--- src/rtl/branch_resolve_unit.sv ---
// Control-flow resolution: condition evaluation, target/link generation and
// alignment check, behind a valid/ready register pipeline with flush.
module branch_resolve_unit #(
   parameter int XLEN        = 32,
   parameter int ALUCODE_W   = 6,
   parameter int PIPE_STAGES = 1,
   parameter int IALIGN      = 32
) (
   input  logic                 clk,
   input  logic                 rst_n,
   input  logic                 in_valid,
   output logic                 in_ready,
   input  logic [ALUCODE_W-1:0] alucode,
   input  logic [XLEN-1:0]      pc,
   input  logic [XLEN-1:0]      rs1,
   input  logic [XLEN-1:0]      rs2,
   input  logic [XLEN-1:0]      imm,
   input  logic                 flush,
   output logic                 out_valid,
   input  logic                 out_ready,
   output logic                 out_is_cf,
   output logic                 out_taken,
   output logic [XLEN-1:0]      out_target,
   output logic [XLEN-1:0]      out_link,
   output logic                 out_misalign,
   output logic [XLEN-1:0]      taken_count
);

   localparam logic [ALUCODE_W-1:0] ALU_JAL  = ALUCODE_W'(20);
   localparam logic [ALUCODE_W-1:0] ALU_JALR = ALUCODE_W'(21);
   localparam logic [ALUCODE_W-1:0] ALU_BEQ  = ALUCODE_W'(22);
   localparam logic [ALUCODE_W-1:0] ALU_BNE  = ALUCODE_W'(23);
   localparam logic [ALUCODE_W-1:0] ALU_BLT  = ALUCODE_W'(24);
   localparam logic [ALUCODE_W-1:0] ALU_BGE  = ALUCODE_W'(25);
   localparam logic [ALUCODE_W-1:0] ALU_BLTU = ALUCODE_W'(26);
   localparam logic [ALUCODE_W-1:0] ALU_BGEU = ALUCODE_W'(27);

   // 16-bit alignment only needs target[0]; 32-bit needs target[1:0]
   localparam logic [1:0] ALIGN_MASK = (IALIGN == 16) ? 2'b01 : 2'b11;

   typedef struct packed {
      logic            is_cf;
      logic            taken;
      logic [XLEN-1:0] target;
      logic [XLEN-1:0] link;
      logic            misalign;
   } res_t;

   logic [XLEN-1:0] seq_pc;
   logic [XLEN-1:0] br_tgt;
   logic [XLEN-1:0] jalr_sum;
   logic            is_br;
   logic            cond;
   res_t            res;

   always_comb begin
      seq_pc     = pc + XLEN'(4);
      br_tgt     = pc + imm;
      jalr_sum   = rs1 + imm;
      is_br      = 1'b0;
      cond       = 1'b0;
      res        = '0;
      res.target = seq_pc;
      case (alucode)
         ALU_JAL: begin
            res.is_cf  = 1'b1;
            res.taken  = 1'b1;
            res.target = br_tgt;
            res.link   = seq_pc;
         end
         ALU_JALR: begin
            res.is_cf  = 1'b1;
            res.taken  = 1'b1;
            res.target = jalr_sum & ~XLEN'(1);
            res.link   = seq_pc;
         end
         ALU_BEQ:  begin is_br = 1'b1; cond = (rs1 == rs2); end
         ALU_BNE:  begin is_br = 1'b1; cond = (rs1 != rs2); end
         ALU_BLT:  begin is_br = 1'b1; cond = ($signed(rs1) <  $signed(rs2)); end
         ALU_BGE:  begin is_br = 1'b1; cond = ($signed(rs1) >= $signed(rs2)); end
         ALU_BLTU: begin is_br = 1'b1; cond = (rs1 <  rs2); end
         ALU_BGEU: begin is_br = 1'b1; cond = (rs1 >= rs2); end
         default: ;
      endcase
      if (is_br) begin
         res.is_cf = 1'b1;
         res.taken = cond;
         if (cond) res.target = br_tgt;
      end
      res.misalign = res.taken && (|(res.target[1:0] & ALIGN_MASK));
   end

   logic st_v  [PIPE_STAGES];
   res_t st_d  [PIPE_STAGES];
   logic src_v [PIPE_STAGES];
   res_t src_d [PIPE_STAGES];
   logic rdy   [PIPE_STAGES+1];

   always_comb begin
      src_v[0] = in_valid;
      src_d[0] = res;
      for (int unsigned k = 1; k < PIPE_STAGES; k++) begin
         src_v[k] = st_v[k-1];
         src_d[k] = st_d[k-1];
      end
   end

   // Ready ripples back from the consumer; an empty stage always accepts
   always_comb begin
      rdy[PIPE_STAGES] = out_ready;
      for (int unsigned j = 0; j < PIPE_STAGES; j++) begin
         rdy[PIPE_STAGES-1-j] = !st_v[PIPE_STAGES-1-j] || rdy[PIPE_STAGES-j];
      end
   end

   always_ff @(posedge clk or negedge rst_n) begin
      if (!rst_n) begin
         for (int unsigned k = 0; k < PIPE_STAGES; k++) begin
            st_v[k] <= 1'b0;
            st_d[k] <= '0;
         end
         taken_count <= '0;
      end else begin
         if (out_valid && out_ready && out_taken) taken_count <= taken_count + XLEN'(1);
         for (int unsigned k = 0; k < PIPE_STAGES; k++) begin
            if (flush) begin
               st_v[k] <= 1'b0;
            end else if (rdy[k]) begin
               st_v[k] <= src_v[k];
               if (src_v[k]) st_d[k] <= src_d[k];
            end
         end
      end
   end

   assign in_ready     = rdy[0];
   assign out_valid    = st_v[PIPE_STAGES-1];
   assign out_is_cf    = st_d[PIPE_STAGES-1].is_cf;
   assign out_taken    = st_d[PIPE_STAGES-1].taken;
   assign out_target   = st_d[PIPE_STAGES-1].target;
   assign out_link     = st_d[PIPE_STAGES-1].link;
   assign out_misalign = st_d[PIPE_STAGES-1].misalign;

endmodule
--- config.mk ---
export PLATFORM = asap7
export DESIGN_NAME = branch_resolve_unit
export DESIGN_NICKNAME = d
export VERILOG_FILES = /design/src/rtl/branch_resolve_unit.sv
export SDC_FILE = /design/constraint.sdc
export NUM_CORES = 1
export LEC_CHECK = 0
export ABC_AREA = 1
export BUFFER_PORTS_ARGS = -buffer_cell BUFx2_ASAP7_75t_R
export CORE_MARGIN = 1.5
export CORE_UTILIZATION = 45
export CORNER = TC
export DETAILED_ROUTE_END_ITERATION = 8
export PLACE_DENSITY_LB_ADDON = 0.15
export SKIP_CTS_REPAIR_TIMING = 1
export SLEW_MARGIN = 30
export SYNTH_ARGS = -nofsm -noshare
export SYNTH_HDL_FRONTEND = slang
export SYNTH_SLANG_ARGS = --single-unit
export TNS_END_PERCENT = 30
--- constraint.sdc ---
# times in ps, capacitances in fF
create_clock -name clk -period 450 [get_ports clk]
set_clock_uncertainty 15 [all_clocks]
set_input_delay 45 -clock clk [delete_from_list [all_inputs] [get_ports clk]]
set_output_delay 45 -clock clk [all_outputs]
set_load 5 [all_outputs]
# Yosys cells after proc, flatten, opt, wreduce, memory -nomap -nowiden
# Cells that the tools add are included.
word_totals:
  output_inout_bits: 101
  ram_bits: 0
  elab_cells: 42
  regBits: 100
  mem_count: 0
  latch_bits: 0
  rom_bits: 0
  input_bits: 139
classes:
  n_addsub: 4
  mux: 7
  order_cmp: 4
  bitwise: 1
  n_reduce_logical: 9
  mul: 0
  eq_ne: 10
  div: 0
  n_shift: 0
ops:
  columns: ["op", "count"]
  rows:
  - ["case mux 66 bit (2 select lines)", 1]
  - ["adder 32 bit", 2]
  - ["greater-or-equal comparator 32 bit", 2]
  - ["less-than comparator 32 bit", 2]
  - ["equality test 6 x 5 -> 1 bit, second input constant", 8]
  - ["two-way mux 34 bit", 1]
  - ["adder 32 x 1 -> 32 bit, second input constant", 1]
  - ["adder 32 x 3 -> 32 bit, second input constant", 1]
  - ["equality test 32 bit", 1]
  - ["two-way mux 32 bit", 1]
  - ["inequality test 32 bit", 1]
  - ["case mux 1 bit (6 select lines)", 1]
  - ["OR reduction 6 bit", 1]
  - ["logical AND 1 bit", 3]
  - ["two-way mux 1 bit", 3]
  - ["AND reduction 3 bit", 1]
  - ["nonzero test 2 bit", 1]
  - ["OR reduction 2 bit", 1]
  - ["zero test 1 bit", 1]
  - ["logical OR 1 bit", 1]
  - ["NOT 1 bit", 1]

# Longest topological paths before layout
# Gate-level depths: netlist of run 1.
logic_depth:
  ltp_word: 6
  ltp_mapped: 17
  mapped_depth_nobuf: 16

# Worst setup path after synthesis of run 1
# Ideal clock, no wire load.
synth_timing:
  path_type: "input to register"
  startpoint: "input rs1[1]"
  endpoint: "register st_d (netlist bit out_target[21])"
  cell_stages: 14
  setup_time_ps: 24.8
  t_required_ps: 410.2
  arrival_time_ps: 368.9
  path_slack_ps: 41.3
  n_path_buf: 0
  path_cell_list: "INVx1 -> FAx1 -> FAx1 -> INVx1 -> NAND2x1 -> AO21x1 -> OA21x2 -> OAI21x1 -> AOI21x1 -> OAI21x1 -> XNOR2x2 -> OAI21x1 -> AOI21x1 -> AOI21x1"
synth_between:
  elab_chain_len: 4
  elab_cells_between_ends: 11
  cone_classes: "add/sub (1); order compare (4); eq/ne (2); mux (4)"
synth_lines:
  columns: ["element", "line", "text"]
  rows:
  - ["start: declaration", "15", "input logic [XLEN-1:0] rs1,"]
  - ["greater-or-equal comparator 32 bit (tied with other cells)", "82", "ALU_BGEU: begin is_br = 1'b1; cond = (rs1 >= rs2); end"]
  - ["case mux 1 bit (6 select lines) / case mux 66 bit (2 select lines) (equally long branches)", "64", "case (alucode)"]
  - ["two-way mux 32 bit", "88", "if (cond) res.target = br_tgt;"]
  - ["two-way mux 34 bit (*)", "85", "if (is_br) begin"]
  - ["end signal: indexed assignment", "130", "if (src_v[k]) st_d[k] <= src_d[k];"]
  - ["end: declaration", "94", "res_t st_d [PIPE_STAGES];"]
# Every way passes the cells marked *; elsewhere a longest branch is shown, timed or not.
# A chain may end at the register's enable or synchronous reset.

# Final worst setup path of run 1
layout_timing:
  startpoint: "register taken_count[5]"
  endpoint: "register taken_count[23]"
layout_between:
  elab_chain_len: 1
layout_lines:
  columns: ["element", "line", "text"]
  rows:
  - ["start: declaration", "26", "output logic [XLEN-1:0] taken_count"]
  - ["start signal: assignment", "124", "if (out_valid && out_ready && out_taken) taken_count <= taken_count + XLEN'(1);"]
  - ["adder 32 x 1 -> 32 bit", "124", null]
# No other way between the ends.

==> results of run 1 <==
## per-layer routing
metal  global-route usage [%]  routed length [um]
M7                          0                   0
M3                       19.6                2190
M2                       24.6                1910
M4                       2.91                 540
M6                          0                   0
M5                       3.29                 248
## stage by stage
stage	hold WS (ps)	total power [W]	instance area, um^2	TNS, ps
CTS	-23.4	0.00106	219	0
global placement	42.2	0.000902	217	-20.6
global route	0.934	0.00110	221	0
detailed placement	43.2	0.000906	217	-30.2
floorplan	8.84	0.000773	198	0
finish	4.24	0.00106	221	0
## tightest hold or removal path, stage by stage
cell and delay, ps:
BUFx2 20, XOR2x2 29, OAI22x1 10
## how the worst max path moves through the flow
stage / slack (ps) / from / end
6_report: 47 / taken_count[5]$_DFFE_PN0P_ / taken_count[23]$_DFFE_PN0P_
2_1_floorplan: 41 / rs1[1] / out_target[21]$_DFFE_PN0P_
4_1_cts: 46 / taken_count[5]$_DFFE_PN0P_ / taken_count[23]$_DFFE_PN0P_
3_5_place_dp: -10 / rs1[1] / out_target[29]$_DFFE_PN0P_
5_1_grt: 31 / taken_count[5]$_DFFE_PN0P_ / taken_count[23]$_DFFE_PN0P_
3_3_place_gp: -7 / rs1[1] / out_target[29]$_DFFE_PN0P_
## cell type report
| cell class | instances | share of cell area (%) |
|---|---|---|
| multi-input combinational | 1235 | 62.5 |
| sequential | 100 | 17.2 |
| timing repair buffer | 273 | 9.49 |
| inverter | 302 | 6.01 |
| tap | 152 | 2.01 |
| tie | 100 | 1.98 |
| clock buffer | 12 | 0.681 |
| clock inverter | 4 | 0.159 |
## logic make-up after synthesis
logic type | after synthesis | share of synthesized area (%)
buffers and inverters | 354 | 9.27
DFF | 100 | 19.6
adders and majority gates | 8 | 0.655
and+or+nand+nor | 608 | 29.7
xor gates and xnor gates | 184 | 15.3
other | 1 | 0.0226
AOI/OAI and AO/OA | 435 | 25.5
## Yosys cell counts (9+ instances only)
cell type    count  area share [%]
AO32x1          17             1.0
AND2x2         119             5.4
AND3x1          47             2.1
OAI22x1         13            0.98
NOR2x1         165             7.5
XNOR2x2         38             3.1
NAND3x1         25             2.1
DFFASRHQNx1    100              20
AOI21x1        147             8.9
OA21x2          15            0.79
AO21x1          85             3.8
OR2x2            9            0.41
AO22x1          21             1.4
OAI21x1        118             7.1
AOI22x1         12            0.90
NOR3x1          14             1.2
XOR2x2         135              11
INVx1          300             6.8
BUFx2           37             1.4
NAND2x2          9            0.68
NAND2x1        190             8.6
## flip-flops by register name (all words and copies together) (netlist names)
| signal | count |
|---|---|
| out_is_cf | 1 |
| out_link | 32 |
| out_misalign | 1 |
| out_taken | 1 |
| out_target | 32 |
| out_valid | 1 |
| taken_count | 32 |
## power breakdown
group | switching [W] | internal, W
clock network | 0.0000934 | 0.0000667
registers | 0.0000219 | 0.000239
logic | 0.000386 | 0.000253
total | 0.000501 | 0.000559
==> results.sh, run 1 <==
export IMPL_path_buf_inv=1
export IMPL_finalWorstSetupSlack_ps=46.7
export IMPL_crit_type="reg2reg"
export IMPL_cts_htree_levels=3
export IMPL_hold_violations=0
export IMPL_crit_chain="INVx1 -> AND4x1 -> AND4x1 -> AND3x1 -> AND3x1 -> AND2x2 -> NAND2x1 -> NOR2x1 -> NAND2x1 -> XOR2x2"
export IMPL_worstHoldPathType="in2reg"
export IMPL_placed_cells=2144
export IMPL_setup_viol=0
export IMPL_r2r_end="taken_count[23]$_DFFE_PN0P_"
export IMPL_first_global_vias=13800
export IMPL_ys_async_sr_fraction_pct=100
export IMPL_die_h_um=23.7
export IMPL_die_area_um2=564
export IMPL_drive_gt1_share_pct=31.2
export IMPL_path_clk_slew_ps=29
export IMPL_n_antenna_cell=0
export IMPL_fin_util_pct=52.0
export IMPL_ys_flop_type="DFFASRHQNx1"
export IMPL_dp_hpwl_um=4330
export IMPL_synth_area_um2=194
export IMPL_drt_total_wl_um=4890
export IMPL_register_area_um2=37.9
export IMPL_period_share_pct=89.6
export IMPL_root_buffer="BUFx4"
export IMPL_layout_commonest_cell="INVx1"
export IMPL_finalNonFillerCells=2178
export IMPL_slew_headroom_pct=67.3
export IMPL_slew_viol_final=0
export IMPL_overflow=0
export IMPL_drc=0
export IMPL_cpMaxStageDelayCell="DFFASRHQNx1"
export IMPL_dp_slack_ps=-10.3
export IMPL_end_kind="register"
export IMPL_nets=2163
export IMPL_grtUsageTotal_pct=10.3
export IMPL_syn_inst=1690
export IMPL_fmax_mhz=2480
export IMPL_drtAntennaViolNets=0
export IMPL_worstHoldStart="pc[27]"
export IMPL_worst_path_stages=10
export IMPL_cts_sinks=100
export IMPL_ys_seq_elements=100
export IMPL_yosys_warnings=1
export IMPL_power_leakage_nw=157
export IMPL_arrival_ps=439
export IMPL_clk_path_buf_depth=2
export IMPL_grt_setup_unrepaired="no"
export IMPL_p_per_area_nw_per_um2=4810
export IMPL_critPathRequiredTime_ps=486
export IMPL_syn_area_per_cell_um2=0.115
export IMPL_reg2reg_from="taken_count[5]$_DFFE_PN0P_"
export IMPL_ioPinCount=240
export IMPL_yosysSeqAreaShare_pct=19.6
export IMPL_grt_pass1_wl_um=7310
export IMPL_drt_iter0_drc=158
export IMPL_clk_latency_ps=67
export IMPL_startpoint_type="register"
export IMPL_die_w_um=23.7
export IMPL_start_util_pct=45.6
export IMPL_core_um2=424
export IMPL_rows=76
export IMPL_fillCellCount=2453
export IMPL_dr_pass1_iters=4
export IMPL_rrSetupSlack_ps=47
export IMPL_cp_slowest_stage_delay_ps=75
export IMPL_viasPerCell=6.91
export IMPL_hold_end="out_link[27]$_DFFE_PN0P_"
export IMPL_cts_tree="done"
export IMPL_via_count=15000
export IMPL_wire_per_inst_um=2.24
export IMPL_gp_congestion=0.587
export IMPL_ir_drop_mv=2.64
export IMPL_port_buffers=239
export IMPL_mostFrequentLayoutCells="INVx1 (299), BUFx2 (254), NAND2x1 (190), NOR2x1 (165), AOI21x1 (147)"
export IMPL_syn_to_final_growth_pct=13.9
export IMPL_cts_buffers=9
export IMPL_hold_path_depth=3
export IMPL_cp_top_family="simple AND/OR/NAND/NOR gates"
export IMPL_tightestPinTransition_ps=105
export IMPL_cap_violations=0
export IMPL_rr_worst_depth=10
export IMPL_worstPathMaxFanout=5
export IMPL_outcome="completed"
export IMPL_post_route_min_period_ps=403
export IMPL_multi_input_area_um2=138
export IMPL_grt_max_degree=64
export IMPL_ys_types=43
(Power assumes the default switching activity.)
==> run 2: changes to the inputs <==
--- a/config.mk
+++ b/config.mk
@@ -11,9 +11,9 @@
 export CORE_UTILIZATION = 45
 export CORNER = TC
 export DETAILED_ROUTE_END_ITERATION = 8
+export HOLD_SLACK_MARGIN = 12.0
 export PLACE_DENSITY_LB_ADDON = 0.15
 export SKIP_CTS_REPAIR_TIMING = 1
-export SLEW_MARGIN = 30
 export SYNTH_ARGS = -nofsm -noshare
 export SYNTH_HDL_FRONTEND = slang
 export SYNTH_SLANG_ARGS = --single-unit
==> run 2 against run 1 <==
Effect of this change:
- flip-flop and latch count unchanged
- design area up 0.24%
- non-clock buffer count up 14
- sequential power about the same
- maximum frequency about the same
- via count up 0.67%
- wire length up 0.35%
- largest power group unchanged
==> results.sh, run 2 (synthesis results as in run 1) <==
export IMPL_clk_path_buf_depth=2
export IMPL_crit_type="reg2reg"
export IMPL_rows=76
export IMPL_combPwrFrac_pct=60.3
export IMPL_p_clk_share_pct=15.1
export IMPL_wl_m3_um=2220
export IMPL_tightestPinTransition_ps=227
export IMPL_p_total_w=0.00106
export IMPL_grt_setup_unrepaired="no"
export IMPL_viasPerCell=6.91
export IMPL_power_leakage_nw=158
export IMPL_layout_commonest_cell="INVx1"
export IMPL_outcome="completed"
export IMPL_dr_pass1_iters=4
export IMPL_first_global_vias=13800
export IMPL_post_route_min_period_ps=403
export IMPL_drt_m2_wl_um=1930
export IMPL_grt_pass1_wl_um=7310
export IMPL_die_area_um2=564
export IMPL_drt_total_wl_um=4910
export IMPL_whs_ps=14.1
export IMPL_worstHoldPathType="in2async"
export IMPL_finalWorstSetupSlack_ps=46.5
export IMPL_gp_congestion=0.587
export IMPL_sequentialPowerShare_pct=24.6
export IMPL_ioPinCount=240
export IMPL_cts_tree="done"
export IMPL_mostFrequentLayoutCells="INVx1 (299), BUFx2 (270), NAND2x1 (190), NOR2x1 (165), AOI21x1 (147)"
export IMPL_wl_m4_um=524
export IMPL_startpoint_type="register"
export IMPL_setup_viol=0
export IMPL_dp_hpwl_um=4330
export IMPL_path_clk_slew_ps=30
export IMPL_die_w_um=23.7
export IMPL_critPathRequiredTime_ps=486
export IMPL_arrival_ps=439
export IMPL_period_share_pct=89.7
export IMPL_grtUsageTotal_pct=10.3
export IMPL_slew_headroom_pct=28.9
export IMPL_ir_drop_mv=2.65
export IMPL_use_m2_pct=24.6
export IMPL_hold_violations=0
export IMPL_m4_usage_pct=2.91
export IMPL_power_switching_w=0.000502
export IMPL_end_kind="register"
export IMPL_drt_iter0_drc=182
export IMPL_grt_max_degree=64
export IMPL_clk_latency_ps=67
export IMPL_n_antenna_cell=0
export IMPL_syn_to_final_growth_pct=14.1
export IMPL_m3_usage_pct=19.6
export IMPL_cts_buffers=9
export IMPL_nets=2177
export IMPL_drive_gt1_share_pct=31.7
export IMPL_worstPathMaxFanout=5
export IMPL_slew_viol_final=0
export IMPL_drc=0
export IMPL_dp_slack_ps=-10.3
export IMPL_p_per_area_nw_per_um2=4800
export IMPL_worstSetupStartpoint="taken_count[5]$_DFFE_PN0P_"
export IMPL_start_util_pct=45.6
export IMPL_die_h_um=23.7
export IMPL_wire_per_inst_um=2.24
export IMPL_top_usage_layer="M2"
export IMPL_intPower_w=0.000559
export IMPL_reg2reg_from="taken_count[5]$_DFFE_PN0P_"
export IMPL_via_count=15100
export IMPL_root_buffer="BUFx4"
export IMPL_switching_share_pct=47.3
export IMPL_drtAntennaViolNets=0
export IMPL_core_um2=424
export IMPL_cts_htree_levels=3
export IMPL_cts_sinks=100
export IMPL_overflow=0
export IMPL_cap_violations=0
export IMPL_port_buffers=239
export IMPL_fmax_mhz=2480
## run 2: cell type report
cell class | count | area [um^2]
well taps | 152 | 4.43
inverters | 302 | 13.3
tie cells | 100 | 4.37
clock inverters | 4 | 0.350
flip-flops and latches | 100 | 37.9
repair buffers | 287 | 21.5
fillers | 2459 | 203
multi-input cells | 1235 | 138
clock buffers | 12 | 1.50
## run 2: power groups by stage
| stage | logic (W) | clock network, W | registers, W |
|---|---|---|---|
| after floorplan | 0.000508 | 0 | 0.000264 |
| after global placement | 0.000634 | 0 | 0.000267 |
| after detailed placement | 0.000638 | 0 | 0.000268 |
| after CTS | 0.000639 | 0.000162 | 0.000261 |
| after global routing | 0.000672 | 0.000169 | 0.000263 |
| final | 0.000640 | 0.000160 | 0.000261 |
## run 2: metal layers
metal	part of all wire, %	up-vias
M7	0	-
M6	0	0
M5	4.7	2
M4	11	134
M3	45	820
M2	39	8244
M1	-	5945
## run 2: critical path, stage by stage (launching register included)
cell         delay, ps
DFFASRHQNx1         75
INVx1               24
AND4x1              32
AND4x1              38
AND3x1              32
AND3x1              33
AND2x2              30
NAND2x1             21
NOR2x1              34
NAND2x1             16
XOR2x2              35
## run 2: stage by stage
| step | cells | cell area [um^2] | setup TNS [ps] | utilization (%) |
|---|---|---|---|---|
| after floorplan | 1789 | 198 | 0 | - |
| final | 2192 | 221 | 0 | 52.1 |
| after CTS | 2160 | 219 | 0 | 51.5 |
| after global placement | 2144 | 217 | -20.6 | 51.1 |
| after global routing | 2192 | 221 | 0 | 52.1 |
| after detailed placement | 2144 | 217 | -30.2 | 51.1 |
## run 2: path summary, 6_finish.rpt
| path | endpoint | slack [ps] | cells past startpoint |
|---|---|---|---|
| worst max-delay path | taken_count[23]$_DFFE_PN0P_ | 47 | 10 |
| worst min-delay path | out_target[17]$_DFFE_PN0P_ | 14 | 3 |
| worst max register to register | taken_count[23]$_DFFE_PN0P_ | 47 | 10 |
| worst min register to register | out_taken$_DFFE_PN0P_ | 42 | 1 |
| max in group asynchronous | out_target[13]$_DFFE_PN0P_ | 304 | 4 |
| min in group clk | out_link[30]$_DFFE_PN0P_ | 15 | 4 |
